[src/rtl/axis_pkt_mux_pkg.sv]
// Shared arbitration constants, FSM encoding and width helper for the packet mux.
package axis_mux_pkg;

  localparam int unsigned ARB_SEL = 0;
  localparam int unsigned ARB_RR  = 1;

  typedef enum logic {
    ST_IDLE   = 1'b0,
    ST_LOCKED = 1'b1
  } state_e;

  // max(1, clog2(n)) so a 2-channel mux still gets a 1-bit select
  function automatic int unsigned sel_width(input int unsigned n);
    return (n <= 32'd2) ? 32'd1 : 32'($clog2(n));
  endfunction

endpackage

[src/rtl/axis_pkt_mux_if.sv]
// Stream bundle for the packet mux: NUM_CH slave channels plus one master channel.
interface axis_pkt_mux_if #(
  parameter int unsigned NUM_CH = 4,
  parameter int unsigned DATA_W = 8
) ();

  logic [NUM_CH*DATA_W-1:0] s_axis_data;
  logic [NUM_CH-1:0]        s_axis_valid;
  logic [NUM_CH-1:0]        s_axis_ready;
  logic [NUM_CH-1:0]        s_axis_last;
  logic [DATA_W-1:0]        m_axis_data;
  logic                     m_axis_valid;
  logic                     m_axis_ready;
  logic                     m_axis_last;

  // master: the environment that sources the slave channels and sinks the output
  modport master (
    output s_axis_data, s_axis_valid, s_axis_last, m_axis_ready,
    input  s_axis_ready, m_axis_data, m_axis_valid, m_axis_last
  );

  // slave: the mux itself
  modport slave (
    input  s_axis_data, s_axis_valid, s_axis_last, m_axis_ready,
    output s_axis_ready, m_axis_data, m_axis_valid, m_axis_last
  );

endinterface

[src/rtl/axis_skid_reg.sv]
// Two-entry registered skid buffer; in_ready comes straight from a flop.
module axis_skid_reg #(
  parameter int unsigned W = 9
) (
  input  logic         clk,
  input  logic         rst_n,
  input  logic         in_valid,
  output logic         in_ready,
  input  logic [W-1:0] in_payload,
  output logic         out_valid,
  input  logic         out_ready,
  output logic [W-1:0] out_payload
);

  logic [1:0]   count_q, count_d;
  logic [W-1:0] head_q, head_d;
  logic [W-1:0] tail_q, tail_d;
  logic         ready_q;
  logic         push;
  logic         pop;

  assign push        = in_valid & ready_q;
  assign pop         = out_valid & out_ready;
  assign out_valid   = (count_q != 2'd0);
  assign out_payload = head_q;
  assign in_ready    = ready_q;

  // head is always the oldest entry; a push while full cannot occur
  always_comb begin
    count_d = count_q;
    head_d  = head_q;
    tail_d  = tail_q;
    case (count_q)
      2'd0: begin
        if (push) begin
          head_d  = in_payload;
          count_d = 2'd1;
        end
      end
      2'd1: begin
        if (push && pop) begin
          head_d = in_payload;
        end else if (push) begin
          tail_d  = in_payload;
          count_d = 2'd2;
        end else if (pop) begin
          count_d = 2'd0;
        end
      end
      default: begin
        if (pop) begin
          head_d  = tail_q;
          count_d = 2'd1;
        end
      end
    endcase
  end

  always_ff @(posedge clk or negedge rst_n) begin
    if (!rst_n) begin
      count_q <= 2'd0;
      head_q  <= '0;
      tail_q  <= '0;
      ready_q <= 1'b1;
    end else begin
      count_q <= count_d;
      head_q  <= head_d;
      tail_q  <= tail_d;
      ready_q <= (count_d != 2'd2);
    end
  end

endmodule

[src/rtl/axis_pkt_mux.sv]
// N-to-1 AXI-Stream mux with per-packet arbitration (external select or round-robin).
module axis_pkt_mux
  import axis_mux_pkg::*;
#(
  parameter int unsigned NUM_CH   = 4,
  parameter int unsigned DATA_W   = 8,
  parameter int unsigned ARB_MODE = ARB_SEL,
  localparam int unsigned SEL_W   = sel_width(NUM_CH)
) (
  input  logic              clk,
  input  logic              reset_n,
  axis_pkt_mux_if.slave     bus,
  input  logic [SEL_W-1:0]  sel,
  output logic [SEL_W-1:0]  active_ch,
  output logic              busy
);

  localparam int unsigned PAY_W = DATA_W + 1;

  state_e            state_q, state_d;
  logic [SEL_W-1:0]  grant_q, grant_d;
  logic [SEL_W-1:0]  ptr_q, ptr_d;
  logic              req_found;
  logic [SEL_W-1:0]  req_ch;
  logic [DATA_W-1:0] ch_data [NUM_CH];
  logic [NUM_CH-1:0] ready_vec;
  logic              skid_ready;
  logic              beat_acc;
  logic              out_valid;
  logic [PAY_W-1:0]  in_payload;
  logic [PAY_W-1:0]  out_payload;

  for (genvar g = 0; g < NUM_CH; g++) begin : g_unpack
    assign ch_data[g] = bus.s_axis_data[g*DATA_W +: DATA_W];
  end

  // Requester picked while IDLE; RR scans upward from the slot after the last winner
  always_comb begin
    logic [SEL_W-1:0] cand;
    req_found = 1'b0;
    req_ch    = '0;
    cand      = '0;
    if (ARB_MODE == ARB_RR) begin
      for (int unsigned i = 1; i <= NUM_CH; i++) begin
        cand = SEL_W'((32'(ptr_q) + i) % NUM_CH);
        if (!req_found && bus.s_axis_valid[cand]) begin
          req_found = 1'b1;
          req_ch    = cand;
        end
      end
    end else if ((32'(sel) < NUM_CH) && bus.s_axis_valid[sel]) begin
      req_found = 1'b1;
      req_ch    = sel;
    end
  end

  assign beat_acc   = (state_q == ST_LOCKED) && bus.s_axis_valid[grant_q] && skid_ready;
  assign in_payload = {bus.s_axis_last[grant_q], ch_data[grant_q]};

  always_comb begin
    state_d = state_q;
    grant_d = grant_q;
    ptr_d   = ptr_q;
    case (state_q)
      ST_IDLE: begin
        if (req_found) begin
          grant_d = req_ch;
          state_d = ST_LOCKED;
        end
      end
      ST_LOCKED: begin
        if (beat_acc && bus.s_axis_last[grant_q]) begin
          state_d = ST_IDLE;
          if (ARB_MODE == ARB_RR) ptr_d = grant_q;
        end
      end
    endcase
  end

  always_ff @(posedge clk or negedge reset_n) begin
    if (!reset_n) begin
      state_q <= ST_IDLE;
      grant_q <= '0;
      ptr_q   <= SEL_W'(NUM_CH - 1);
    end else begin
      state_q <= state_d;
      grant_q <= grant_d;
      ptr_q   <= ptr_d;
    end
  end

  always_comb begin
    ready_vec = '0;
    if (state_q == ST_LOCKED) ready_vec[grant_q] = skid_ready;
  end

  axis_skid_reg #(.W(PAY_W)) u_skid (
    .clk         (clk),
    .rst_n       (reset_n),
    .in_valid    (beat_acc),
    .in_ready    (skid_ready),
    .in_payload  (in_payload),
    .out_valid   (out_valid),
    .out_ready   (bus.m_axis_ready),
    .out_payload (out_payload)
  );

  assign bus.s_axis_ready = ready_vec;
  assign bus.m_axis_valid = out_valid;
  assign bus.m_axis_data  = out_payload[DATA_W-1:0];
  assign bus.m_axis_last  = out_payload[DATA_W];
  assign active_ch        = grant_q;
  assign busy             = (state_q == ST_LOCKED);

endmodule
[src/flat_wrapper.sv]
// flat-port wrapper written by rule: the top's interface ports become plain ports
module axis_pkt_mux_flat import axis_mux_pkg::*;
#(
  parameter int unsigned NUM_CH   = 4,
  parameter int unsigned DATA_W   = 8,
  parameter int unsigned ARB_MODE = ARB_SEL,
  localparam int unsigned SEL_W   = sel_width(NUM_CH)
)
  (clk, reset_n, sel, active_ch, busy, bus_s_axis_data, bus_s_axis_valid, bus_s_axis_last, bus_m_axis_ready, bus_s_axis_ready, bus_m_axis_data, bus_m_axis_valid, bus_m_axis_last);
  axis_pkt_mux_if #(.NUM_CH(NUM_CH), .DATA_W(DATA_W)) bus_i ();
  input  logic clk;
  input  logic reset_n;
  input  logic [SEL_W-1:0] sel;
  output logic [SEL_W-1:0] active_ch;
  output logic busy;
  input wire logic [$bits(bus_i.s_axis_data)-1:0] bus_s_axis_data;
  input wire logic [$bits(bus_i.s_axis_valid)-1:0] bus_s_axis_valid;
  input wire logic [$bits(bus_i.s_axis_last)-1:0] bus_s_axis_last;
  input wire logic [$bits(bus_i.m_axis_ready)-1:0] bus_m_axis_ready;
  output wire logic [$bits(bus_i.s_axis_ready)-1:0] bus_s_axis_ready;
  output wire logic [$bits(bus_i.m_axis_data)-1:0] bus_m_axis_data;
  output wire logic [$bits(bus_i.m_axis_valid)-1:0] bus_m_axis_valid;
  output wire logic [$bits(bus_i.m_axis_last)-1:0] bus_m_axis_last;
  assign bus_i.s_axis_data = bus_s_axis_data;
  assign bus_i.s_axis_valid = bus_s_axis_valid;
  assign bus_i.s_axis_last = bus_s_axis_last;
  assign bus_i.m_axis_ready = bus_m_axis_ready;
  assign bus_s_axis_ready = bus_i.s_axis_ready;
  assign bus_m_axis_data = bus_i.m_axis_data;
  assign bus_m_axis_valid = bus_i.m_axis_valid;
  assign bus_m_axis_last = bus_i.m_axis_last;
  axis_pkt_mux #(.NUM_CH(NUM_CH), .DATA_W(DATA_W), .ARB_MODE(ARB_MODE)) u_core (.clk(clk), .reset_n(reset_n), .bus(bus_i), .sel(sel), .active_ch(active_ch), .busy(busy));
endmodule
[config.mk]
export PLATFORM = asap7
export DESIGN_NAME = axis_pkt_mux_flat
export DESIGN_NICKNAME = d
export VERILOG_FILES = /design/src/rtl/axis_pkt_mux_pkg.sv /design/src/rtl/axis_pkt_mux_if.sv /design/src/rtl/axis_skid_reg.sv /design/src/rtl/axis_pkt_mux.sv /design/src/flat_wrapper.sv
export SDC_FILE = /design/constraint.sdc
export NUM_CORES = 1
export LEC_CHECK = 0
export BUFFER_PORTS_ARGS = -buffer_cell BUFx4_ASAP7_75t_R
export CORE_ASPECT_RATIO = 1.2
export CORE_UTILIZATION = 30
export CORNER = BC
export CTS_CLUSTER_DIAMETER = 25
export DETAILED_ROUTE_END_ITERATION = 8
export GPL_TIMING_DRIVEN = 0
export SETUP_SLACK_MARGIN = 5.0
export SYNTH_ARGS = -nofsm -noshare
export SYNTH_HDL_FRONTEND = slang
export SYNTH_SLANG_ARGS = --single-unit
[constraint.sdc]
# times in ps, capacitances in fF
create_clock -name clk -period 180 [get_ports clk]
set_clock_uncertainty 15 [all_clocks]
set_input_delay 27 -clock clk [delete_from_list [all_inputs] [get_ports clk]]
set_output_delay 27 -clock clk [all_outputs]
set_load 2 [all_outputs]
# Yosys cells after proc, flatten, opt, wreduce, memory -nomap -nowiden
# Cells that the tools add are included.
# Widths: inputs -> output; s select.
# op_classes
n_reduce_logical,11
n_bitwise,6
magnitude_cmp,4
eq_ne,4
mux,27
# ops
operator,n
$mux 9,3
$pmux 9 s2,1
$bmux 8 s2,1
$mux 8,2
$mux 2,6
$mux 1,7
$bmux 1 s2,3
$lt 2x3->1 const B,2
$ne 2x2->1 const B,3
$reduce_and 3->1,2
$logic_and 1x1->1,5
$and 4x4->4,1
$mux 4,1
$pmux 2 s2,1
$ge 3x3->1 const B,1
$not 2->3,1
$reduce_bool 3->1,1
$and 1x1->1,2
$demux 1 s2,1
$eq 2x1->1 const B,1
$ge 2x1->1 const B,1
$logic_not 2->1,1
$not 1->1,2
$pmux 1 s2,1
2 further kinds,2
# word_totals
inputBits,45
regBits,24
output_inout_bits,17

# Depth between registers and ports, before layout
# Gate-level depths: netlist (run 1).
# depth
ltp_word,9
depth_mapped,6
ltp_nobuf,5

# Modules after synthesis
# From an unflattened synthesis (run 1), not the netlist that was laid out.
# hier_totals
hier_cells,205
hier_area_um2,24.903
# modules_own_cells
mod,seq_area_each_um2,area_each_um2,n_inst,cells_each
axis_skid_reg,7.961,15.571,1,108
axis_pkt_mux,1.137,9.331,1,97

# Least setup slack after synthesis (run 1)
# OpenSTA, ideal clock, no wires.
# synth_path
path_kind,reg2reg
startpoint,"reg u_core.grant_q[0], in the netlist u_core.active_ch[0]"
endpoint,reg u_core.u_skid.tail_q[8]
path_stages_with_launch,6
setup_ps,14.8
required_ps,150.2
path_slack_ps,-9.3
arrival_ps,159.5
cell_sequence,DFFASRHQNx1 -> AND2x2 -> AO21x1 -> AO22x2 -> NAND2x2 -> AO21x1
# synth_between
elab_chain_len,8
elab_cells_between_ends,10
cone_classes,mux: 4; bitwise: 2; reduce/logical: 4
# synth_lines
item,line_no,rtl
start: declaration,axis_pkt_mux.sv:21,"logic [SEL_W-1:0] grant_q, grant_d;"
start signal: assignment,axis_pkt_mux.sv:87,grant_q <= grant_d;
$bmux 1 s2,axis_pkt_mux.sv:57,assign beat_acc = (state_q == ST_LOCKED) && bus.s_axis_valid[grant_q] && skid_ready;
$mux 1 (not written as such),axis_pkt_mux.sv:57,
$logic_and 1x1->1 (2 in series),axis_pkt_mux.sv:57,
$and 1x1->1,axis_skid_reg.sv:22,assign push = in_valid & ready_q;
$logic_and 1x1->1,axis_skid_reg.sv:41,if (push && pop) begin
$not 1->1 (no line),-,
$reduce_and 3->1 (no line),-,
end signal: assignment,axis_skid_reg.sv:68,tail_q <= tail_d;
end: declaration,axis_skid_reg.sv:17,"logic [W-1:0] tail_q, tail_d;"
# Parallel ways exist; a longest one is shown, timed or not. The select of a mux whose other input is x is not followed.
# A chain may end at the register's enable or synchronous reset.

# Worst setup path after layout (run 1)
# layout_path
startpoint,"reg u_core.grant_q[0], in the netlist u_core.active_ch[0]"
endpoint,"reg u_core.u_skid.head_q[2], in the netlist u_core.u_skid.out_payload[2]"
# layout_between
elab_chain_len,8
elab_cells_between_ends,16
cone_classes,eq/ne: 2; mux: 8; bitwise: 2; reduce/logical: 4
# layout_lines
item,line_no,rtl
$bmux 1 s2,axis_pkt_mux.sv:57,
$mux 1 (not written as such),axis_pkt_mux.sv:57,
$logic_and 1x1->1 (2 in series),axis_pkt_mux.sv:57,
$and 1x1->1,axis_skid_reg.sv:22,
$logic_and 1x1->1,axis_skid_reg.sv:41,
$ne 2x2->1 (no line),-,
$reduce_and 3->1 (no line),-,
end signal: assignment,axis_skid_reg.sv:62,head_q <= '0;
end signal: assignment,axis_skid_reg.sv:67,head_q <= head_d;
end: declaration,axis_skid_reg.sv:16,"logic [W-1:0] head_q, head_d;"
# Parallel ways exist; a longest one is shown, timed or not. The select of a mux whose other input is x is not followed.

==> results of run 1 <==
## cell type report
type	count	area [um2]
Timing Repair Buffer	84	8.82
Clock buffer	3	0.219
Buffer	10	1.31
Tap cell	76	2.22
Inverter	23	1.11
Sequential cell	24	9.10
Multi-Input combinational cell	138	15.7
Clock inverter	1	0.0729
Tie cell	24	1.05
Fill cell	521	48.5
## repair_timing
| item | in CTS | in global routing |
|---|---|---|
| resized for setup | 24 | 14 |
| hold endpoints to repair | 26 | 0 |
| setup buffers | 14 | 4 |
| hold buffers | 4 | 0 |
| pin swaps | 5 | 4 |
| setup endpoints to repair | 28 | 30 |
| cloned | 2 | 0 |
## metal layers
metal	vias to the layer above	part of all wire, %	global-route usage (%)
M3	144	49	13.2
M4	23	9.6	2.18
M5	0	2.8	1.48
M7	-	0	0
M1	881	-	-
M2	1235	39	14.4
M6	0	0	0
## registers in the layout (all words and copies together) (netlist names)
| register | count |
|---|---|
| u_core.u_skid.in_ready | 1 |
| u_core.active_ch | 2 |
| u_core.u_skid.tail_q | 9 |
| u_core.busy | 1 |
| u_core.u_skid.count_q | 2 |
| u_core.u_skid.out_payload | 9 |
## worst paths after layout
kind | startpoint | end | depth (start not counted)
max in group asynchronous | reset_n | u_core.u_skid.in_ready$_DFF_PN1_ | 3
hold reg to reg | u_core.u_skid.out_payload[1]$_DFFE_PN0P_ | u_core.u_skid.out_payload[1]$_DFFE_PN0P_ | 1
hold / removal | sel[1] | u_core.active_ch[1]$_DFFE_PN0P_ | 3
setup / recovery | u_core.active_ch[0]$_DFFE_PN0P_ | u_core.u_skid.out_payload[2]$_DFFE_PN0P_ | 7
setup reg to reg | u_core.active_ch[0]$_DFFE_PN0P_ | u_core.u_skid.out_payload[2]$_DFFE_PN0P_ | 7
min in group asynchronous | reset_n | u_core.u_skid.out_payload[0]$_DFFE_PN0P_ | 3
## power groups by stage
stage | Sequential, uW | Combinational (uW) | Clock [uW]
floorplan | 438 | 1060 | 0
global placement | 448 | 1330 | 0
detailed placement | 449 | 1330 | 0
CTS | 435 | 1520 | 93.5
global route | 441 | 1630 | 98.7
finish | 435 | 1570 | 92.9
## metrics by stage
| step | setup TNS (ps) | hold WS, ps | worst slack (ps) |
|---|---|---|---|
| after global routing | -764 | 3.72 | -31.6 |
| final | -628 | 4.60 | -27.3 |
| after global placement | -423 | 20.1 | -21.6 |
| after floorplan | -106 | -13.8 | -6.75 |
| after CTS | -597 | 4.57 | -27.0 |
| after detailed placement | -431 | 20.1 | -21.8 |
## Yosys cell counts, types with 2 or more instances
library cell / number / area (um2)
INVx1: 19 / 0.831
OA211x2: 5 / 0.583
BUFx2: 5 / 0.365
NAND2x1: 6 / 0.525
INVx3: 2 / 0.146
BUFx3: 2 / 0.175
AND3x4: 2 / 0.408
OAI21x1: 8 / 0.933
INVx2: 2 / 0.117
OA221x2: 7 / 1.63
OR3x1: 3 / 0.262
AND3x1: 4 / 0.350
DFFASRHQNx1: 24 / 9.10
AND2x2: 32 / 2.80
AOI22x1: 9 / 1.31
BUFx6f: 3 / 0.437
OA21x2: 10 / 1.02
NAND2x2: 2 / 0.292
AO21x1: 23 / 2.01
AOI21x1: 19 / 2.22
## kinds of logic (layout without fill, tap and decap cells)
logic type / count (synthesis) / after routing / synth area share [%]
compound gates: 86 / 86 / 39.1
buf+inv: 34 / 121 / 8.72
flops: 24 / 24 / 34.0
other cells: 1 / 24 / 0.164
simple gates: 51 / 52 / 18.0
## critical path, stage by stage (launching register included)
cell         delay [ps]
DFFASRHQNx1          51
BUFx3                21
AND2x2               16
AO21x1               13
AO221x2              32
BUFx3                17
NAND2x2              12
AOI22x1              14
==> flow_summary_export.csv, run 1 <==
group,metric,value,unit
route,drt-wirelength-per-cell,1.79,um
power_and_ir_drop,power_leakage,0.0226,uW
final_layout,layout.nets,353,
synth,ys_ff_latch,24,
final_layout,mostFrequentLayoutCells,"53 x BUFx4, 29 x AND2x2, 24 x DFFASRHQNx1, 24 x TIEHIx1, 23 x AO21x1",
worst_setup_path,required,189,ps
final_layout,final_common_cell,"BUFx4",
die,die_area,131,um2
clocking,cts.clk_slew.worst_paths,32,ps
route,vias,2283,
worst_setup_path,criticalPathCategory,"reg2reg",
final_layout,fin_cells,383,
route,dr.pass1.iters,2,
route,drt-total-wl,687,um
clocking,cts-htree-levels,1,
power_and_ir_drop,finalPower,2100,uW
synth,synth_ff_type,"DFFASRHQNx1",
worst_setup_path,start_kind,"flip-flop",
route,wl_m4,66,um
die,io_pins,62,
worst_setup_path,cp-end-kind,"flip-flop",
die,dieHeight,12.3,um
worst_hold_path,hold_class,"in2reg",
clocking,clock-root-buffer,"BUFx2",
synth,post_synth.cell_area_avg,0.136,um2
power_and_ir_drop,powerDensity,53000,mW/mm2
final_layout,drive_gt1_share,54.7,%
sta,finalCriticalPeriod,207,ps
power_and_ir_drop,netSwitchingFraction,42.0,%
grt,gr-total-overflow,0,
synth,synth.distinct_cells,29,
synth,syn_inst,196,
run_status,violations,"negative setup slack",
sta,slew_headroom,73.4,%
sta,fin_ws,-27.3,ps
power_and_ir_drop,pwr-share-comb,74.9,%
worst_setup_path,worstPathArrival,217,ps
die,dieWidth,10.6,um
sta,grt_setup_unrepaired,"yes",
die,rows,38,
route,antenna_left,0,
clocking,cts_sinks,24,
place,dp_hpwl,505,um
power_and_ir_drop,p_sw,882,uW
synth,syn_area,26.7,um2
clocking,clk_path_buf_depth,2,
sta,hold_viol_final,0,
grt,grt_pass1_wl,1070,um
synth,yosys_warnings,1,
sta,finalMaxSlewViolations,0,
route,routed_via_density,5.96,
power_and_ir_drop,seq_power_share,20.7,%
power_and_ir_drop,p_int,1220,uW
synth,synth_seq_area_share,34.0,%
route,wl_m3,335,um
final_layout,postLayoutCoreUtil,45.0,%
clocking,insertion_delay,38,ps
route,dr.first_iter.drc_count,45,
place,dpl_cell_area,36.2,um2
grt,grt_use_total,6.44,%
sta,final-setup-viol-count,28,
run_status,outcome,"complete, but fails checks",
route,drc_errors,0,
place,place_inst,356,
job,maxCapViolCount,0,
sta,min_period_over_period,115,%
sta,clock.fmax,4.82,GHz
clocking,cts_tree,"done",
die,start_util,30.4,%
final_layout,design_area,39.6,um2
worst_setup_path,reg2reg_slack,-27,ps
worst_setup_path,path_max_fanout,6,
grt,grt_max_degree,25,
final_layout,antenna_cells,0,
die,coreArea,88.1,um2
sta,worstMarginPinSlew,85.2,ps
grt,grt_pass1_vias,2202,
synth,synth-async-reset-ratio,100,%
clocking,cts_buffers,3,
power_and_ir_drop,clock_power_share,4.4,%
route,wl_m2,266,um
final_layout,syn_to_final_growth,48.1,%
place,routabilityCongestion,0.534,
power_and_ir_drop,irDropWorstVdd,13200,uV
place,numPortBuffers,61,
Note: power is estimated with default switching activity, not from simulation.
==> run 2: changes to the inputs <==
--- a/config.mk
+++ b/config.mk
@@ -5,6 +5,7 @@
 export SDC_FILE = /design/constraint.sdc
 export NUM_CORES = 1
 export LEC_CHECK = 0
+export ABC_CLOCK_PERIOD_IN_PS = 180
 export BUFFER_PORTS_ARGS = -buffer_cell BUFx4_ASAP7_75t_R
 export CORE_ASPECT_RATIO = 1.2
 export CORE_UTILIZATION = 30
@@ -15,4 +16,6 @@
 export SETUP_SLACK_MARGIN = 5.0
 export SYNTH_ARGS = -nofsm -noshare
 export SYNTH_HDL_FRONTEND = slang
+export SYNTH_HIERARCHICAL = 1
+export SYNTH_MINIMUM_KEEP_SIZE = 0
 export SYNTH_SLANG_ARGS = --single-unit
==> run 2 against run 1 <==
The run still ends with negative setup slack unresolved. Maximum frequency shrank 19%. Synthesized area shrank 6.9%. Critical path depth grew 3. Via count shrank 13%. Design area shrank 5.9%. Sequential share of layout area grew 1.4 points. Utilization grew 1.4 points. Combinational power shrank 11%. Clock-buffer cell count is the same. Global-route usage shrank 0.99 points. Die area shrank 5.7%. Synthesized cell count grew 4.6%.
==> flow_summary_export.csv, run 2 <==
group,metric,value,unit
run_status,outcome,"complete, but fails checks",
run_status,violations,"negative setup slack",
clocking,cts_tree,"done",
die,rows,36,
synth,ys_ff_latch,24,
clocking,insertion_delay,36,ps
power_and_ir_drop,netSwitchingFraction,37.4,%
place,place_inst,360,
power_and_ir_drop,p_int,1200,uW
clocking,clk_path_buf_depth,2,
power_and_ir_drop,irDropWorstVdd,7580,uV
synth,post_synth.cell_area_avg,0.121,um2
final_layout,design_area,37.3,um2
place,dpl_cell_area,34.2,um2
place,numPortBuffers,61,
final_layout,nFillCells,484,
synth,synth_top_area_share,36.5,%
clocking,cts.clk_slew.worst_paths,30,ps
sta,clock.fmax,3.91,GHz
clocking,cts_sinks,24,
route,antenna_left,0,
synth,synth_seq_area_share,36.5,%
worst_setup_path,worstPathArrival,266,ps
final_layout,postLayoutCoreUtil,46.4,%
synth,syn_inst,205,
die,dieHeight,12.0,um
grt,gr-total-overflow,0,
synth,synth_top_cell_by_area,"DFFASRHQNx1",
die,io_pins,62,
synth,synth_ff_type,"DFFASRHQNx1",
final_layout,fin_cells,383,
power_and_ir_drop,powerDensity,51400,mW/mm2
synth,synth.distinct_cells,23,
final_layout,antenna_cells,0,
die,coreArea,80.3,um2
sta,hold_viol_final,0,
sta,finalMaxSlewViolations,0,
sta,fin_ws,-75.7,ps
sta,slew_headroom,75.3,%
sta,grt_setup_unrepaired,"yes",
die,start_util,31.0,%
clocking,clock-root-buffer,"BUFx2",
grt,grt_pass1_wl,895,um
route,drc_errors,0,
sta,worstMarginPinSlew,79.1,ps
synth,yosys_warnings,34,
sta,min_period_over_period,142,%
power_and_ir_drop,seq_power_share,22.8,%
route,dr.pass1.iters,2,
sta,finalCriticalPeriod,256,ps
synth,synth-async-reset-ratio,100,%
clocking,cts-htree-levels,1,
power_and_ir_drop,pwr-share-comb,72.5,%
synth,syn_area,24.9,um2
die,dieWidth,10.3,um
final_layout,final_common_cell,"BUFx4",
worst_setup_path,required,190,ps
job,maxCapViolCount,0,
synth,synthTopCellsByArea,"DFFASRHQNx1 37%, OA21x2 10%, AO21x1 8.4%, NAND2x1 8.4%, AND2x2 7.4%",
route,dr.first_iter.drc_count,19,
power_and_ir_drop,power_leakage,0.0226,uW
worst_hold_path,hold_class,"in2reg",
worst_setup_path,criticalPathCategory,"reg2reg",
synth,synth_common_cells,"25 x OA21x2, 24 x AO21x1, 24 x DFFASRHQNx1, 24 x INVx1, 24 x NAND2x1",
route,vias,1983,
final_layout,syn_to_final_growth,49.6,%
clocking,cts_buffers,3,
place,routabilityCongestion,0.534,
route,drt-total-wl,537,um
grt,grt_pass1_vias,2017,
route,routed_via_density,5.18,
grt,grt_use_total,5.45,%
final_layout,layout.nets,357,
worst_setup_path,cp-end-kind,"flip-flop",
die,die_area,124,um2
final_layout,drive_gt1_share,52.7,%
sta,holdWs,4.25,ps
power_and_ir_drop,clock_power_share,4.7,%
worst_setup_path,start_kind,"flip-flop",
grt,grt_max_degree,25,
power_and_ir_drop,finalPower,1920,uW
place,dp_hpwl,432,um
power_and_ir_drop,p_sw,717,uW
final_layout,mostFrequentLayoutCells,"59 x BUFx4, 25 x OA21x2, 24 x AO21x1, 24 x DFFASRHQNx1, 24 x TIEHIx1",
route,drt-wirelength-per-cell,1.40,um
sta,final-setup-viol-count,29,
worst_setup_path,path_max_fanout,5,
synth,synth_most_common_cell,"OA21x2",
-- run 2: cell types whose count changed in the layout (fill, tap and decap cells not counted), moves of 9 or more --
cell | before | now
NAND2x1 | 4 | 21
AOI22x1 | 9 | 0
OA21x2 | 10 | 25
OR2x2 | 1 | 10
AOI21x1 | 19 | 8
-- run 2: timing repair --
action | 4_1_cts | 5_1_grt
resized for setup | 24 | 6
pin swaps | 8 | 0
hold buffers | 4 | 0
gates cloned | 1 | 0
hold endpoints to repair | 26 | 0
endpoints found under the setup margin | 29 | 30
setup buffers | 12 | 2
-- run 2: path summary, 6_finish.rpt --
check / startpoint / to / slack, ps / depth (start not counted)
setup reg to reg: u_core/active_ch[1]$_DFFE_PN0P_ / u_core/u_skid/tail_q[6]$_DFFE_PN0P_ / -76 / 10
max in group asynchronous: reset_n / u_core/u_skid/in_ready$_DFF_PN1_ / 98 / 3
setup / recovery: u_core/active_ch[1]$_DFFE_PN0P_ / u_core/u_skid/tail_q[6]$_DFFE_PN0P_ / -76 / 10
hold / removal: sel[0] / u_core/active_ch[0]$_DFFE_PN0P_ / 4 / 3
hold reg to reg: u_core/u_skid/out_payload[4]$_DFFE_PN0P_ / u_core/u_skid/out_payload[4]$_DFFE_PN0P_ / 25 / 1
min in group asynchronous: reset_n / u_core/u_skid/out_payload[8]$_DFFE_PN0P_ / 9 / 3
-- run 2: worst max-delay path, stage by stage (launching register included) --
cell and delay, ps:
DFFASRHQNx1 50, BUFx6f 17, NAND2x1 6, OA211x2 26, OR4x1 29, INVx2 10
INVx1 6, OR5x1 36, BUFx6f 20, NAND2x1 9, OA21x2 16
-- run 2: cells by family (layout without fill, tap and decap cells) --
| logic type | Yosys count | after routing | share of synthesized area [%] |
|---|---|---|---|
| AND/OR/NAND/NOR | 77 | 77 | 27.5 |
| AO/OA/AOI/OAI | 65 | 65 | 26.5 |
| buffers and inverters | 37 | 121 | 9.07 |
| flip-flops | 24 | 24 | 36.5 |
| other | 2 | 24 | 0.351 |
-- run 2: per-stage QoR --
step	setup WS, ps	setup TNS [ps]
floorplan	-61.7	-1002
CTS	-74.7	-1502
detailed placement	-71.1	-1218
finish	-75.7	-1507
global placement	-73.5	-1267
global route	-81.1	-1682
-- run 2: cell type report --
type / instances / area, um2 / area share (%)
Tie cell: 24 / 1.05 / 2.82
Multi-Input combinational cell: 142 / 13.6 / 36.6
Inverter: 25 / 1.22 / 3.29
Clock inverter: 1 / 0.0729 / 0.196
Sequential cell: 24 / 9.10 / 24.4
Tap cell: 72 / 2.10 / 5.64
Clock buffer: 3 / 0.219 / 0.587
Timing Repair Buffer: 80 / 8.12 / 21.8
Buffer: 12 / 1.74 / 4.66
-- run 2: metal layers --
layer	wire length, um	global-route usage [%]	share of wire (%)	vias up
M3	255	10.8	47	90
M5	18	2.05	3.4	0
M7	0	0	0	-
M6	0	0	0	0
M1	-	-	-	864
M4	63	3.11	12	13
M2	200	10.8	37	1016
-- run 2: power by group through the flow --
stage	clock (uW)	sequential, uW	combinational, uW
final	89.9	437	1390
after global routing	97.6	444	1450
after CTS	92.1	437	1370
after global placement	0	444	1190
after floorplan	0	434	958
after detailed placement	0	444	1190
